## config.mk

```make
export PLATFORM = ihp-sg13g2
export DESIGN_NAME = tpu_gen2
export DESIGN_NICKNAME = d
export VERILOG_FILES = /design/src/rtl/tpu_gen2.sv
export SDC_FILE = /design/constraint.sdc
export NUM_CORES = 1
export LEC_CHECK = 0
export BUFFER_PORTS_ARGS = -buffer_cell sg13g2_buf_2
export CAP_MARGIN = 20
export CORE_MARGIN = 20
export CORE_UTILIZATION = 35
export CTS_CLUSTER_SIZE = 6
export DETAILED_ROUTE_END_ITERATION = 16
export PLACE_DENSITY = 0.54
export SLEW_MARGIN = 30
export SYNTH_ARGS = -nofsm -noshare
export SYNTH_HDL_FRONTEND = slang
export SYNTH_SLANG_ARGS = --single-unit
```

## constraint.sdc

```tcl
create_clock -name clk -period 3.99 [get_ports clk]
set_clock_uncertainty 0.15 [all_clocks]
set_input_delay 0.399 -clock clk [delete_from_list [all_inputs] [get_ports clk]]
set_output_delay 0.399 -clock clk [all_outputs]
set_load 0.1 [all_outputs]
```

## src/rtl/tpu_gen2.sv

```systemverilog
// tpu_gen2: text processing unit. Executes 48-bit commands against a dual-port
// text RAM: clear, print, locate, set attribute, set mask, scroll-up and fill.
// Optional feature macro: TPU_AUTOSCROLL_EN (a PRINT that runs off the bottom
// row scrolls the screen by the glyph height instead of wrapping to row 0).
// Outputs are decoded from registered state; during a scroll copy the write
// data is the RAM read data passed straight through.
module tpu_gen2 #(
  parameter int COLS     = 100,
  parameter int ROWS     = 60,
  parameter int ADDR_W   = 16,
  parameter int READ_LAT = 1
) (
  input  logic              clk,
  input  logic              reset,
  input  logic              execute,
  input  logic [47:0]       command,
  output logic              busy,
  output logic              video_write,
  output logic              video_read,
  output logic [ADDR_W-1:0] video_address,
  output logic [23:0]       video_value,
  input  logic [23:0]       video_rdata,
  output logic [23:0]       video_mask
);
  typedef enum logic [3:0] {
    IDLE, CLR, PR_CELL, PR_ADV, SCR_RD, SCR_WAIT, SCR_WR, SCR_BLANK, FILL, DONE
  } state_t;

  typedef struct packed {
    logic       inv;
    logic       ul;
    logic [2:0] bg;
    logic [2:0] fg;
    logic       blink;
    logic [1:0] size;
    logic       ht;
    logic [1:0] page;
  } attr_t;

  localparam attr_t             ATTR_RST = '{1'b0, 1'b0, 3'd0, 3'd7, 1'b0, 2'd0, 1'b0, 2'd0};
  localparam logic [ADDR_W-1:0] TOTAL    = ADDR_W'(COLS * ROWS);
  localparam logic [ADDR_W-1:0] TOTAL_M1 = ADDR_W'(COLS * ROWS - 1);
  localparam logic [ADDR_W-1:0] COLS_A   = ADDR_W'(COLS);
  localparam logic [ADDR_W-1:0] ONE_A    = ADDR_W'(1);
  localparam logic [8:0]        COLS9    = 9'(COLS);
  localparam logic [8:0]        ROWS9    = 9'(ROWS);
  localparam logic [7:0]        XMAX     = 8'(COLS - 1);
  localparam logic [7:0]        YMAX     = 8'(ROWS - 1);
  localparam logic [2:0]        WL       = 3'(READ_LAT - 1);

  state_t            state_q, state_d;
  attr_t             attr_q, attr_d;
  logic [7:0]        x_q, x_d, y_q, y_d, ch_q, ch_d;
  logic [23:0]       mask_q, mask_d;
  logic [1:0]        ci_q, ci_d;
  logic [ADDR_W-1:0] cnt_q, cnt_d, off_q, off_d, cend_q, cend_d;
  logic [2:0]        wcnt_q, wcnt_d;
  logic [7:0]        fx0_q, fx0_d, fx_q, fx_d, fy_q, fy_d;
  logic [8:0]        fxe_q, fxe_d, fye_q, fye_d;

  // Combinational helpers: glyph geometry, cell coordinates, clip bounds.
  logic [7:0]        gw, gh, scr_n;
  logic [8:0]        nx, ny, cx, cy, sx, sy, nfx, nfy;
  logic              cell_on, scr_go;
  logic [ADDR_W-1:0] cell_addr, fill_addr, off_n;
  logic [23:0]       cell_val, fill_val, blank_val;

  always_comb begin
    gw        = {7'd0, attr_q.size[0]} + 8'd1;
    gh        = {7'd0, attr_q.size[1]} + 8'd1;
    nx        = {1'b0, x_q} + {1'b0, gw};
    ny        = {1'b0, y_q} + {1'b0, gh};
    cx        = {1'b0, x_q} + {8'd0, ci_q[0]};
    cy        = {1'b0, y_q} + {8'd0, ci_q[1]};
    cell_on   = (cx < COLS9) && (cy < ROWS9);
    cell_addr = ADDR_W'(cy) * COLS_A + ADDR_W'(cx);
    fill_addr = ADDR_W'(fy_q) * COLS_A + ADDR_W'(fx_q);
    sx        = {1'b0, command[15:8]} + {1'b0, command[31:24]};
    sy        = {1'b0, command[23:16]} + {1'b0, command[39:32]};
    nfx       = {1'b0, fx_q} + 9'd1;
    nfy       = {1'b0, fy_q} + 9'd1;
    cell_val  = {attr_q.inv, attr_q.ul, attr_q.bg, attr_q.fg, attr_q.blink, ci_q,
                 attr_q.size, attr_q.ht, attr_q.page, ch_q};
    fill_val  = {attr_q.inv, attr_q.ul, attr_q.bg, attr_q.fg, attr_q.blink, 2'b00,
                 attr_q.size, attr_q.ht, attr_q.page, ch_q};
    blank_val = {2'b00, attr_q.bg, attr_q.fg, 8'h00, 8'h20};
  end

  // State and working registers.
  always_ff @(posedge clk or posedge reset) begin
    if (reset) begin
      state_q <= IDLE;      attr_q <= ATTR_RST;  x_q <= '0;    y_q <= '0;
      ch_q    <= '0;        mask_q <= 24'hFFFFFF; ci_q <= '0;  cnt_q <= '0;
      off_q   <= '0;        cend_q <= '0;        wcnt_q <= '0; fx0_q <= '0;
      fx_q    <= '0;        fy_q   <= '0;        fxe_q <= '0;  fye_q <= '0;
    end else begin
      state_q <= state_d;   attr_q <= attr_d;    x_q <= x_d;   y_q <= y_d;
      ch_q    <= ch_d;      mask_q <= mask_d;    ci_q <= ci_d; cnt_q <= cnt_d;
      off_q   <= off_d;     cend_q <= cend_d;    wcnt_q <= wcnt_d; fx0_q <= fx0_d;
      fx_q    <= fx_d;      fy_q   <= fy_d;      fxe_q <= fxe_d; fye_q <= fye_d;
    end
  end

  // Next-state: command decode and per-state sequencing.
  always_comb begin
    state_d = state_q; attr_d = attr_q; x_d = x_q; y_d = y_q; ch_d = ch_q;
    mask_d = mask_q; ci_d = ci_q; cnt_d = cnt_q; off_d = off_q; cend_d = cend_q;
    wcnt_d = wcnt_q; fx0_d = fx0_q; fx_d = fx_q; fy_d = fy_q; fxe_d = fxe_q;
    fye_d = fye_q; scr_go = 1'b0; scr_n = 8'd0;
    off_d = off_q;
    case (state_q)
      IDLE: if (execute) begin
        case (command[7:0])
          8'h01: begin state_d = CLR; cnt_d = '0; x_d = '0; y_d = '0; attr_d = ATTR_RST; end
          8'h02: begin state_d = PR_CELL; ch_d = command[15:8]; ci_d = 2'd0; end
          8'h03: begin
            state_d = DONE;
            x_d = (command[15:8] > XMAX) ? XMAX : command[15:8];
            y_d = (command[23:16] > YMAX) ? YMAX : command[23:16];
          end
          8'h04: begin
            state_d = DONE;
            attr_d  = '{command[23], command[22], command[21:19], command[18:16],
                        command[15], command[12:11], command[10], command[9:8]};
          end
          8'h05: begin state_d = DONE; mask_d = command[31:8]; end
          8'h06: begin scr_go = 1'b1; scr_n = command[15:8]; end
          8'h07: begin
            fx0_d = command[15:8]; fx_d = command[15:8]; fy_d = command[23:16];
            ch_d  = command[47:40];
            fxe_d = (sx > COLS9) ? COLS9 : sx;
            fye_d = (sy > ROWS9) ? ROWS9 : sy;
            if (command[31:24] == 8'd0 || command[39:32] == 8'd0 ||
                {1'b0, command[15:8]} >= COLS9 || {1'b0, command[23:16]} >= ROWS9)
              state_d = DONE;
            else
              state_d = FILL;
          end
          default: state_d = IDLE;
        endcase
      end
      CLR: begin
        cnt_d = cnt_q + ONE_A;
        if (cnt_q == TOTAL_M1) state_d = DONE;
      end
      PR_CELL: begin
        if (ci_q == attr_q.size) state_d = PR_ADV;
        else ci_d = ci_q + (attr_q.size[0] ? 2'd1 : 2'd2);
      end
      PR_ADV: begin
        state_d = DONE;
        if (nx >= COLS9) begin
          x_d = '0;
          if (ny >= ROWS9) begin
`ifdef TPU_AUTOSCROLL_EN
            y_d    = 8'(ROWS) - gh;
            scr_go = 1'b1;
            scr_n  = gh;
`else
            y_d = '0;
`endif
          end else begin
            y_d = ny[7:0];
          end
        end else begin
          x_d = nx[7:0];
        end
      end
      SCR_RD: begin
        wcnt_d  = 3'd1;
        state_d = (READ_LAT == 1) ? SCR_WR : SCR_WAIT;
      end
      SCR_WAIT: begin
        if (wcnt_q == WL) state_d = SCR_WR;
        else wcnt_d = wcnt_q + 3'd1;
      end
      SCR_WR: begin
        cnt_d   = cnt_q + ONE_A;
        state_d = (cnt_q == cend_q - ONE_A) ? SCR_BLANK : SCR_RD;
      end
      SCR_BLANK: begin
        cnt_d = cnt_q + ONE_A;
        if (cnt_q == TOTAL_M1) state_d = DONE;
      end
      FILL: begin
        if (nfx >= fxe_q) begin
          fx_d = fx0_q;
          if (nfy >= fye_q) state_d = DONE;
          else fy_d = nfy[7:0];
        end else begin
          fx_d = nfx[7:0];
        end
      end
      DONE:    state_d = IDLE;
      default: state_d = IDLE;
    endcase
    // Scroll entry is shared by the SCROLL opcode and print autoscroll.
    off_n = ADDR_W'(scr_n) * COLS_A;
    if (scr_go) begin
      cnt_d = '0;
      off_d = off_n;
      if (scr_n == 8'd0) state_d = DONE;
      else if ({1'b0, scr_n} >= ROWS9) state_d = SCR_BLANK;
      else begin state_d = SCR_RD; cend_d = TOTAL - off_n; end
    end
  end

  // Output decode from the current state; reads and writes never overlap.
  always_comb begin
    busy          = (state_q != IDLE);
    video_write   = 1'b0;
    video_read    = 1'b0;
    video_address = '0;
    video_value   = '0;
    video_mask    = 24'hFFFFFF;
    case (state_q)
      CLR:       begin video_write = 1'b1; video_address = cnt_q; video_value = 24'h070020; end
      PR_CELL:   begin
        video_write = cell_on; video_address = cell_addr; video_value = cell_val;
        video_mask  = mask_q;
      end
      SCR_RD:    begin video_read = 1'b1; video_address = cnt_q + off_q; end
      SCR_WR:    begin video_write = 1'b1; video_address = cnt_q; video_value = video_rdata; end
      SCR_BLANK: begin video_write = 1'b1; video_address = cnt_q; video_value = blank_val; end
      FILL:      begin
        video_write = 1'b1; video_address = fill_addr; video_value = fill_val;
        video_mask  = mask_q;
      end
      default: ;
    endcase
  end
endmodule

```

==> results of run 1 <==
-- final cells by class --
| class | instances | area, sq um |
|---|---|---|
| clock buffers | 49 | 1500 |
| flip-flops and latches | 148 | 7250 |
| inverters | 107 | 601 |
| fillers | 4542 | 42800 |
| multi-input cells | 1435 | 14500 |
| repair buffers | 306 | 2480 |
| clock inverters | 12 | 65.3 |
-- metrics by stage --
stage	total power [mW]	instance area, sq um	util	hold WS [ps]	instances
after floorplan	4.33	24700	-	112	1931
after global placement	4.74	24800	0.359	124	1996
after detailed placement	4.76	24800	0.359	128	1996
after CTS	6.51	26400	0.381	8.20	2057
after global routing	6.84	26400	0.381	19.3	2057
final	6.51	26400	0.381	41.6	2057
-- per-layer routing --
metal   up-vias  wire (microns)
Metal5        -              19
Metal1     6908               -
Metal2     6329           30200
Metal4        5            2420
Metal3      330           30100
-- sequential cells by signal (all words and copies together), names as in the netlist, 13 cells and up --
register / count
attr_q: 14
cend_q: 14
off_q: 13
mask_q: 24
cnt_q: 16
-- path summary, 6_finish.rpt --
| kind | startpoint | to | slack [ps] | cells after the start |
|---|---|---|---|---|
| max in group asynchronous | reset | y_q[1] | 2420 | 6 |
| worst min-delay path | command[27] | mask_q[19] | 40 | 2 |
| min in group asynchronous | reset | ch_q[2] | 260 | 2 |
| worst max register to register | state_q[3] | state_q[0] | 1300 | 9 |
| worst max-delay path | fy_q[3] | video_address[14] | 570 | 14 |
| worst min register to register | cend_q[15] | cend_q[15] | 130 | 1 |
-- layout by cell type, fill, tap and decap left out, types with 7 or more instances in the layout --
master / instances
nand3b_1: 13
and3_1: 15
and2_1: 38
nor2b_1: 27
o21ai_1: 247
mux2_1: 50
a21o_1: 32
nand2_1: 215
buf_16: 16
or4_1: 8
a221oi_1: 35
buf_8: 33
or2_1: 26
nor4_1: 20
xnor2_1: 103
nor3_1: 61
and4_1: 7
dfrbpq_1: 148
nor2_1: 144
buf_2: 143
nand2b_1: 47
a22oi_1: 91
nand4_1: 22
nand3_1: 63
xor2_1: 43
buf_1: 163
inv_1: 113
a21oi_1: 106
-- power by group --
| part | switching (mW) | internal (mW) |
|---|---|---|
| combinational | 1.65 | 0.810 |
| clock | 0.546 | 1.20 |
| sequential | 0.115 | 2.19 |
-- logic make-up after synthesis --
| kind of cell | count (synthesis) | share of synthesized area |
|---|---|---|
| and+or+nand+nor | 726 | 0.255 |
| AOI/OAI and AO/OA | 512 | 0.207 |
| buffers and inverters | 348 | 0.121 |
| DFF | 148 | 0.293 |
| xor gates and xnor gates | 146 | 0.0857 |
| muxes | 51 | 0.0382 |
==> results.md, run 1 <==
* Status: finished, violations left
* Failing checks: fanout limit
* Main synth FF type: dfrbpq_1
* Crit-path max cell delay at 280 ps
* Metal4 usage at 0.00337
* Synthesis Warnings at 1
* DR vias at 13572
* Worst-margin pin slew at 830 ps
* First-pass GRT wire length at 94400 microns
* GRT Util Overall at 0.0866
* Gr ovfl total at 0
* Pins Over Slew Limit at 0
* Number of buffers created by CTS at 49
* Wirelength, routed at 62800 microns
* Diodes inserted at 0
* Total Nets Final at 2122
* Syn_nets at 2006
* Cell mode on critical path: o21ai_1
* Synthesized area at 24700 sq um
* Critical Path Source Type: register
* Share of cells above drive strength 1 at 0.104
* CTS H-tree lvls at 5
* Post-CTS Hold Buffers at 0
* Num rows at 69
* Clk sinks at 148
* Mean routed wirelength per cell at 30.5 microns
* DP HPWL at 51700 microns
* Seq/Total Area, Yosys at 0.293
* Endpoints failing setup at 0
* Die Area at 93600 sq um
* Initial antenna violation count at 0
* Clock latency on the worst-skew pair at 380 ps
* CTS root buf: buf_8
* Largest net degree at the start of global routing at 17
* Syn-to-layout area delta at 6.68%
* Area contributors post-synth: dfrbpq_1 (29%), o21ai_1 (9.1%), nand2_1 (6.3%), xnor2_1 (6.0%), buf_1 (4.8%)
* DRC at 0
* VDD IR max at 0.0139 V
* Post-DRT Antenna Nets at 0
* Worst Setup Path Type: reg -> out
* Leak at 2780 nW
* Core Box Area at 69200 sq um
* CTS tree: done
* CP max FO at 7
* Num tapcells at 0
* GR Util Metal3 at 0.150
* Die X at 306 microns
* DR vias/cell at 6.60
* DRT iter0 DRCs at 765
* Vias in the first global route at 13466
* Max-fanout violation count at 1
* Final number of hold-violating endpoints at 0
* Initial Utilization at 0.357
* Yosys reg bits at 148
* Top post-synthesis cells by count: o21ai_1 (247), nand2_1 (215), buf_1 (165)
* PD cells at 247 nW/um^2
* Tcrit/Tclk final at 0.858
* Slew HR at 0.669
* Mapped Cells at 1931
* DRT Pass-1 Iters at 5
* Unrepaired setup endpoints after global routing: no
* Share of the synthesized area in the top cell type at 0.293
* Most Crowded Layer GR: Metal2
* Cell variety after synth at 41
* Port bufs at 141
* WP data arrival at 2880 ps
* Maxcap violations at 0
* CP Capture Type: output port
* Crit path buf inv count at 3
* Post-CTS sizing at 0
* Slowest CP cell: a221oi_1
* Delay-heaviest family, CP: simple AND/OR/NAND/NOR gates
* Syn_area_per_cell at 12.8 sq um
* Count leader, synth: o21ai_1
* I/O pin count at 142
* Crit-path cells: buf_1, buf_1, nor2_1, o21ai_1, o21ai_1, a221oi_1, nand3b_1, a21oi_1, o21ai_1, and4_1, nor4_1, or3_1, nand4_1, buf_2
* Die Ht at 306 microns
* Max Clock Freq at 292 MHz
* GP Congestion at 0.564
* Metal2 usage at 0.198
* Area leader, netlist: dfrbpq_1
* Min-delay worst type: in -> reg
* Fin crit period at 3420 ps
* Worst Setup Slack, final at 566 ps
* Worst-path clk slew at 20 ps
* Post-place setup slack at 969 ps
* Setup TNS at 0 ps
* Clock tree buffer depth at 3
* CP required at 3440 ps
* Post-CTS setup buffers at 0
(Power assumes the default switching activity.)
==> inputs of run 2 (changes only) <==
- ABC_AREA: unset -> 1
- CTS_BUF_LIST: unset -> sg13g2_buf_8 sg13g2_buf_16
==> results.md, run 2 <==
* Clk sinks at 148 (unchanged)
* Wirelength, routed at 55200 microns (-12%)
* Diodes inserted at 0 (unchanged)
* Die X at 287 microns (-6.0%)
* CTS root buf: buf_8
* Vias in the first global route at 11784 (-12%)
* Unrepaired setup endpoints after global routing: no
* Top Registers: mask_q x24, cnt_q x16
* VDD IR max at 0.0175 V (+26%)
* Initial Utilization at 0.358 (+0.000830)
* Gr ovfl total at 0 (unchanged)
* Cell variety after synth at 35 (-15%)
* Slew HR at 0.818 (+0.150)
* Final number of hold-violating endpoints at 0 (unchanged)
* Total Nets Final at 2010 (-5.3%)
* Post-CTS setup buffers at 0 (unchanged)
* Num rows at 64 (-7.2%)
* DRT Pass-1 Iters at 4 (-1)
* Worst r2r path cells at 20 (+11)
* Syn_area_per_cell at 12.0 sq um (-6.5%)
* Syn_nets at 1863 (-7.1%)
* GRT Util Overall at 0.0873 (+0.000742)
* Main synth FF type: dfrbpq_1
* Num tapcells at 0 (unchanged)
* Tcrit/Tclk final at 0.853 (-0.00565)
* Count leader, synth: nand2_1
* Share of cells above drive strength 1 at 0.133 (+0.0291)
* Initial antenna violation count at 0 (unchanged)
* Commonest non-fill, non-tap cell in the layout: nand2_1
* GP Congestion at 0.529 (-6.3%)
* Reg2reg start: state_q[0]
* Max Clock Freq at 294 MHz (+0.66%)
* Status: finished, violations left
* Worst Setup Path Type: reg -> out
* Max-fanout violation count at 1 (unchanged)
* Die Ht at 287 microns (-6.0%)
* Post-CTS sizing at 0 (unchanged)
* Area contributors post-synth: dfrbpq_1 (34%), nand2_1 (12%), o21ai_1 (8.2%), xnor2_1 (6.3%), inv_1 (6.1%)
* Fin crit period at 3400 ps (-22.6 ps)
* Seq/Total Area, Yosys at 0.338 (+0.0454)
* Crit path from: fy_q[0]
* Leak at 2340 nW (-16%)
* CTS H-tree lvls at 5 (unchanged)
* Clock latency on the worst-skew pair at 380 ps (about the same)
* Final Util at 0.398 (+0.0163)
* Synthesized area at 21400 sq um (-13%)
* Core Box Area at 59800 sq um (-14%)
* Top reg by flops: mask_q
* Most frequent cells in the layout: nand2_1 (353), inv_1 (251), o21ai_1 (193)
* Pins Over Slew Limit at 0 (unchanged)
* Endpoints failing setup at 0 (unchanged)
* DP HPWL at 45200 microns (-13%)
* Filler cells at 3965 (-13%)
* CP Capture Type: output port
* Syn-to-layout area delta at 11.0%
* Min-delay worst type: in -> reg
* Port bufs at 141 (unchanged)
* Yosys reg bits at 148 (unchanged)
* Top post-synthesis cells by count: nand2_1 (353), inv_1 (239), o21ai_1 (193)
* Clock tree buffer depth at 3 (unchanged)
* DR vias at 11764 (-13%)
* R2R setup slack at 1000 ps (-300 ps)
* Worst-margin pin slew at 456 ps (-375 ps)
* Worst Setup EP: video_address[13]
* Area leader, netlist: dfrbpq_1
* Critical Path Source Type: register
* Max reg flops at 24 (unchanged)
* PD cells at 275 nW/um^2 (+11%)
* I/O pin count at 142 (unchanged)
* Post-DRT Antenna Nets at 0 (unchanged)
* Die Area at 82600 sq um (-12%)
* Post-CTS Hold Buffers at 0 (unchanged)
* Number of buffers created by CTS at 49 (unchanged)
* Mean routed wirelength per cell at 28.4 microns (-6.9%)
* CTS tree: done
* CP required at 3440 ps (about the same)
* Failing checks: fanout limit
* DR vias/cell at 6.05 (-8.3%)
* R2R Path End: cend_q[12]
* DRT iter0 DRCs at 570 (-25%)
* Mapped Cells at 1788 (-7.4%)
* Setup TNS at 0 ps (unchanged)
* Largest net degree at the start of global routing at 17 (unchanged)
* Synthesis Warnings at 1 (unchanged)
* WP data arrival at 2850 ps (-30 ps)
* DRC at 0 (unchanged)
* First-pass GRT wire length at 82300 microns (-13%)
* Maxcap violations at 0 (unchanged)
* Share of the synthesized area in the top cell type at 0.338 (+0.0454)
* CP max FO at 8 (+1)
* Worst-path clk slew at 30 ps (about the same)
## run 2: cell types whose count changed in the layout (fill, tap and decap cells not counted), sizes merged, moves of 16 or more
cell,previous run,this run
buf,355,266
nand2,217,370
a21o,32,12
a22oi,91,37
nor4,24,8
o21ai,247,193
inv,119,259
nor3,64,42
a221oi,35,6
mux2,50,2
or2,27,5
nor2,146,183
and2,38,9
## run 2: metal layers
metal	share of wire	wire length (microns)	GRT usage	vias up
Metal1	-	-	-	6090
Metal3	0.44	24200	0.141	209
Metal5	0.0013	72	0	-
Metal4	0.030	1640	0.00235	4
Metal2	0.53	29300	0.214	5461
## run 2: worst min-delay path by stage
stage / cells after the start / endpoint / startpoint
after floorplan: 1 / cend_q[15] / cend_q[15]
after global placement: 1 / cend_q[15] / cend_q[15]
after detailed placement: 2 / attr_q[2] / attr_q[2]
after CTS: 2 / mask_q[23] / command[31]
after global routing: 2 / mask_q[23] / command[31]
final: 2 / mask_q[23] / command[31]
## run 2: layout make-up
cell class | count | area (sq um) | share of cell area
multi-input cells | 1272 | 11800 | 0.495
flip-flops and latches | 148 | 7250 | 0.305
repair buffers | 217 | 1830 | 0.0770
clock buffers | 49 | 1500 | 0.0633
inverters | 247 | 1360 | 0.0573
clock inverters | 12 | 65.3 | 0.00275
## run 2: where the power goes
part	internal, mW	switching, mW
sequential	2.24	0.145
clock	1.20	0.577
combinational	0.683	1.69
## run 2: kinds of logic (layout without fill, tap and decap cells)
group	count (synthesis)	after routing	synth area share
buffers and inverters	368	525	0.112
XOR/XNOR	127	127	0.0861
AO/OA/AOI/OAI	351	351	0.157
AND/OR/NAND/NOR	792	792	0.304
flip-flops	148	148	0.338
multiplexers	2	2	0.00169
## run 2: metrics by stage
| step | instances | instance area, sq um | total power, mW | setup WS (ps) | hold slack, ps |
|---|---|---|---|---|---|
| floorplan | 1788 | 21400 | 4.28 | 710 | 115 |
| global placement | 1884 | 22200 | 4.76 | 1030 | 129 |
| detailed placement | 1884 | 22200 | 4.78 | 944 | 132 |
| CTS | 1945 | 23800 | 6.56 | 542 | 7.39 |
| global route | 1945 | 23800 | 6.85 | 230 | 13.2 |
| finish | 1945 | 23800 | 6.54 | 588 | 45.6 |
## run 2: critical path: stages (launching register included)
cell and delay [ps]:
dfrbpq_1 270, xnor2_1 200, nand2_1 100, nor2b_1 90, xnor2_1 110, xnor2_1 130
and2_1 130, nor2_1 60, nand2_1 40, nand2_1 90, nor2_1 80, inv_1 70
nor2_1 60, inv_1 60, nor2_1 60, inv_1 70, nor2_1 70, inv_1 60
nor2_1 90, inv_1 60, nand2_1 40, nand3_1 180, nand3_1 100, buf_2 230
==> inputs of run 3 (changes only) <==
--- a/constraint.sdc
+++ b/constraint.sdc
@@ -4,2 +4,2 @@
 set_output_delay 0.399 -clock clk [all_outputs]
-set_load 0.1 [all_outputs]
+set_load 0.05 [all_outputs]
==> results.md, run 3 (synthesis gave the netlist of run 2 again) <==
* Status: finished, violations left
* Failing checks: fanout limit
* DR vias at 11809 (+0.38%)
* Top Registers: mask_q x24, cnt_q x16
* Total Nets Final at 2013 (+0.15%)
* Pins Over Slew Limit at 0 (unchanged)
* Clock power frac at 0.287 (+0.015)
* DRT Pass-1 Iters at 5 (+1)
* Leak at 2340 nW (about the same)
* Final Cell Area at 23800 sq um (+0.11%)
* Num tapcells at 0 (unchanged)
* Initial Utilization at 0.358 (unchanged)
* CP Capture Type: output port
* Crit-path max cell delay at 260 ps (about the same)
* Switching Share at 0.336 (-0.0320)
* Number of buffers created by CTS at 49 (unchanged)
* Die Area at 82600 sq um (unchanged)
* Worst Setup Path Type: reg -> out
* Slowest CP cell: dfrbpq_1
* Vias in the first global route at 11652 (-1.1%)
* Largest net degree at the start of global routing at 17 (unchanged)
* Post-CTS sizing at 0 (unchanged)
* Post-CTS setup buffers at 0 (unchanged)
* Final number of hold-violating endpoints at 0 (unchanged)
* Post-DRT Antenna Nets at 0 (unchanged)
* I/O pin count at 142 (unchanged)
* Die Ht at 287 microns (unchanged)
* Share of cells above drive strength 1 at 0.133 (+0.000822)
* Delay-heaviest family, CP: simple AND/OR/NAND/NOR gates
* R2R setup slack at 1130 ps (+130 ps)
* Clock latency on the worst-skew pair at 380 ps (about the same)
* CP required at 3440 ps (about the same)
* Diodes inserted at 0 (unchanged)
* Syn-to-layout area delta at 11.1%
* CP max FO at 6 (-2)
* Fin crit period at 3270 ps (-129 ps)
* Post-place setup slack at 1030 ps (+83.2 ps)
* Filler cells at 3936 (-0.73%)
* P_int at 4.12 mW (about the same)
* Num rows at 64 (unchanged)
* Crit path buf inv count at 2 (-4)
* Logic pwr share at 0.329 (-0.033)
* Clock tree buffer depth at 3 (unchanged)
* DRT iter0 DRCs at 507 (-11%)
* Crit path from: ci_q[1]
* Tcrit/Tclk final at 0.820 (-0.0324)
* Slew HR at 0.821 (+0.00313)
* Mean routed wirelength per cell at 28.5 microns (+0.52%)
* WP depth at 25 (+8.7%)
* Worst-path clk slew at 30 ps (about the same)
* DR vias/cell at 6.06 (+0.23%)
* Switching pwr at 2.09 mW (-13%)
* DP HPWL at 45500 microns (+0.61%)
* Worst-margin pin slew at 448 ps (-7.84 ps)
* Port bufs at 141 (unchanged)
* PD cells at 261 nW/um^2 (-4.9%)
* Commonest non-fill, non-tap cell in the layout: nand2_1
* Die X at 287 microns (unchanged)
* Unrepaired setup endpoints after global routing: no
* Initial antenna violation count at 0 (unchanged)
* Min-delay worst type: in -> reg
* Worst Setup EP: video_address[12]
* GP Congestion at 0.512 (-3.2%)
* Core Box Area at 59800 sq um (unchanged)
* Seq pwr share at 0.384 (+0.019)
* Cell mode on critical path: nand2_1
* Worst r2r path cells at 22 (+10%)
* GRT Util Overall at 0.0886 (+0.00132)
* Top reg by flops: mask_q
* Area post-placement at 22200 sq um (+0.11%)
* Max Clock Freq at 306 MHz (+4.0%)
* Post-CTS Hold Buffers at 0 (unchanged)
* Max reg flops at 24 (unchanged)
* CTS tree: done
* Worst Setup Slack, final at 717 ps (+129 ps)
* Gr ovfl total at 0 (unchanged)
* DRC at 0 (unchanged)
* First-pass GRT wire length at 83000 microns (+0.92%)
* Setup TNS at 0 ps (unchanged)
* VDD IR max at 0.0126 V (-28%)
* Wirelength, routed at 55600 microns (+0.68%)
* R2R Path End: cend_q[12]
* Most frequent cells in the layout: nand2_1 (353), inv_1 (251), o21ai_1 (193)
* Max-fanout violation count at 1 (unchanged)
* Critical Path Source Type: register
* Clk sinks at 148 (unchanged)
* CTS H-tree lvls at 5 (unchanged)
* Reg2reg start: state_q[0]
* Maxcap violations at 0 (unchanged)
* Endpoints failing setup at 0 (unchanged)
* CTS root buf: buf_8
* WP data arrival at 2720 ps (-130 ps)
==> run 3: layer usage <==
layer   global-route usage  wire length [microns]  up-vias
Metal2               0.220                  29300     5473
Metal4            0.000314                   1860        4
Metal5                   0                     10        -
Metal3               0.142                  24400      241
Metal1                   -                      -     6091
==> run 3: stage by stage <==
step / power [mW] / util / hold WS (ps) / cells
2_1_floorplan: 3.97 / - / 115 / 1788
3_3_place_gp: 4.43 / 0.372 / 126 / 1887
3_5_place_dp: 4.45 / 0.372 / 133 / 1887
4_1_cts: 6.23 / 0.398 / 8.22 / 1948
5_1_grt: 6.54 / 0.398 / 19.4 / 1948
6_report: 6.22 / 0.398 / 54.6 / 1948
==> run 3: power groups by stage <==
stage | clock network [mW] | registers (mW) | logic, mW
3_3_place_gp | 0 | 2.40 | 2.03
2_1_floorplan | 0 | 2.31 | 1.65
4_1_cts | 1.79 | 2.39 | 2.05
5_1_grt | 1.87 | 2.41 | 2.26
6_report | 1.78 | 2.39 | 2.05
3_5_place_dp | 0 | 2.41 | 2.04
==> run 3: how the worst min path moves through the flow <==
| stage | start | endpoint | depth (start not counted) |
|---|---|---|---|
| 2_1_floorplan | cend_q[15] | cend_q[15] | 1 |
| 3_3_place_gp | cend_q[15] | cend_q[15] | 1 |
| 3_5_place_dp | attr_q[5] | attr_q[5] | 2 |
| 4_1_cts | command[31] | mask_q[23] | 2 |
| 5_1_grt | command[31] | mask_q[23] | 2 |
| 6_report | command[31] | mask_q[23] | 2 |
==> run 3: area by class of cell <==
cell class                 count  area, sq um  share of cell area
inverter                     247         1360              0.0572
sequential                   148         7250               0.305
multi-input combinational   1272        11800               0.494
clock inverter                12         65.3             0.00274
timing repair buffer         220         1860              0.0780
clock buffer                  49         1500              0.0632
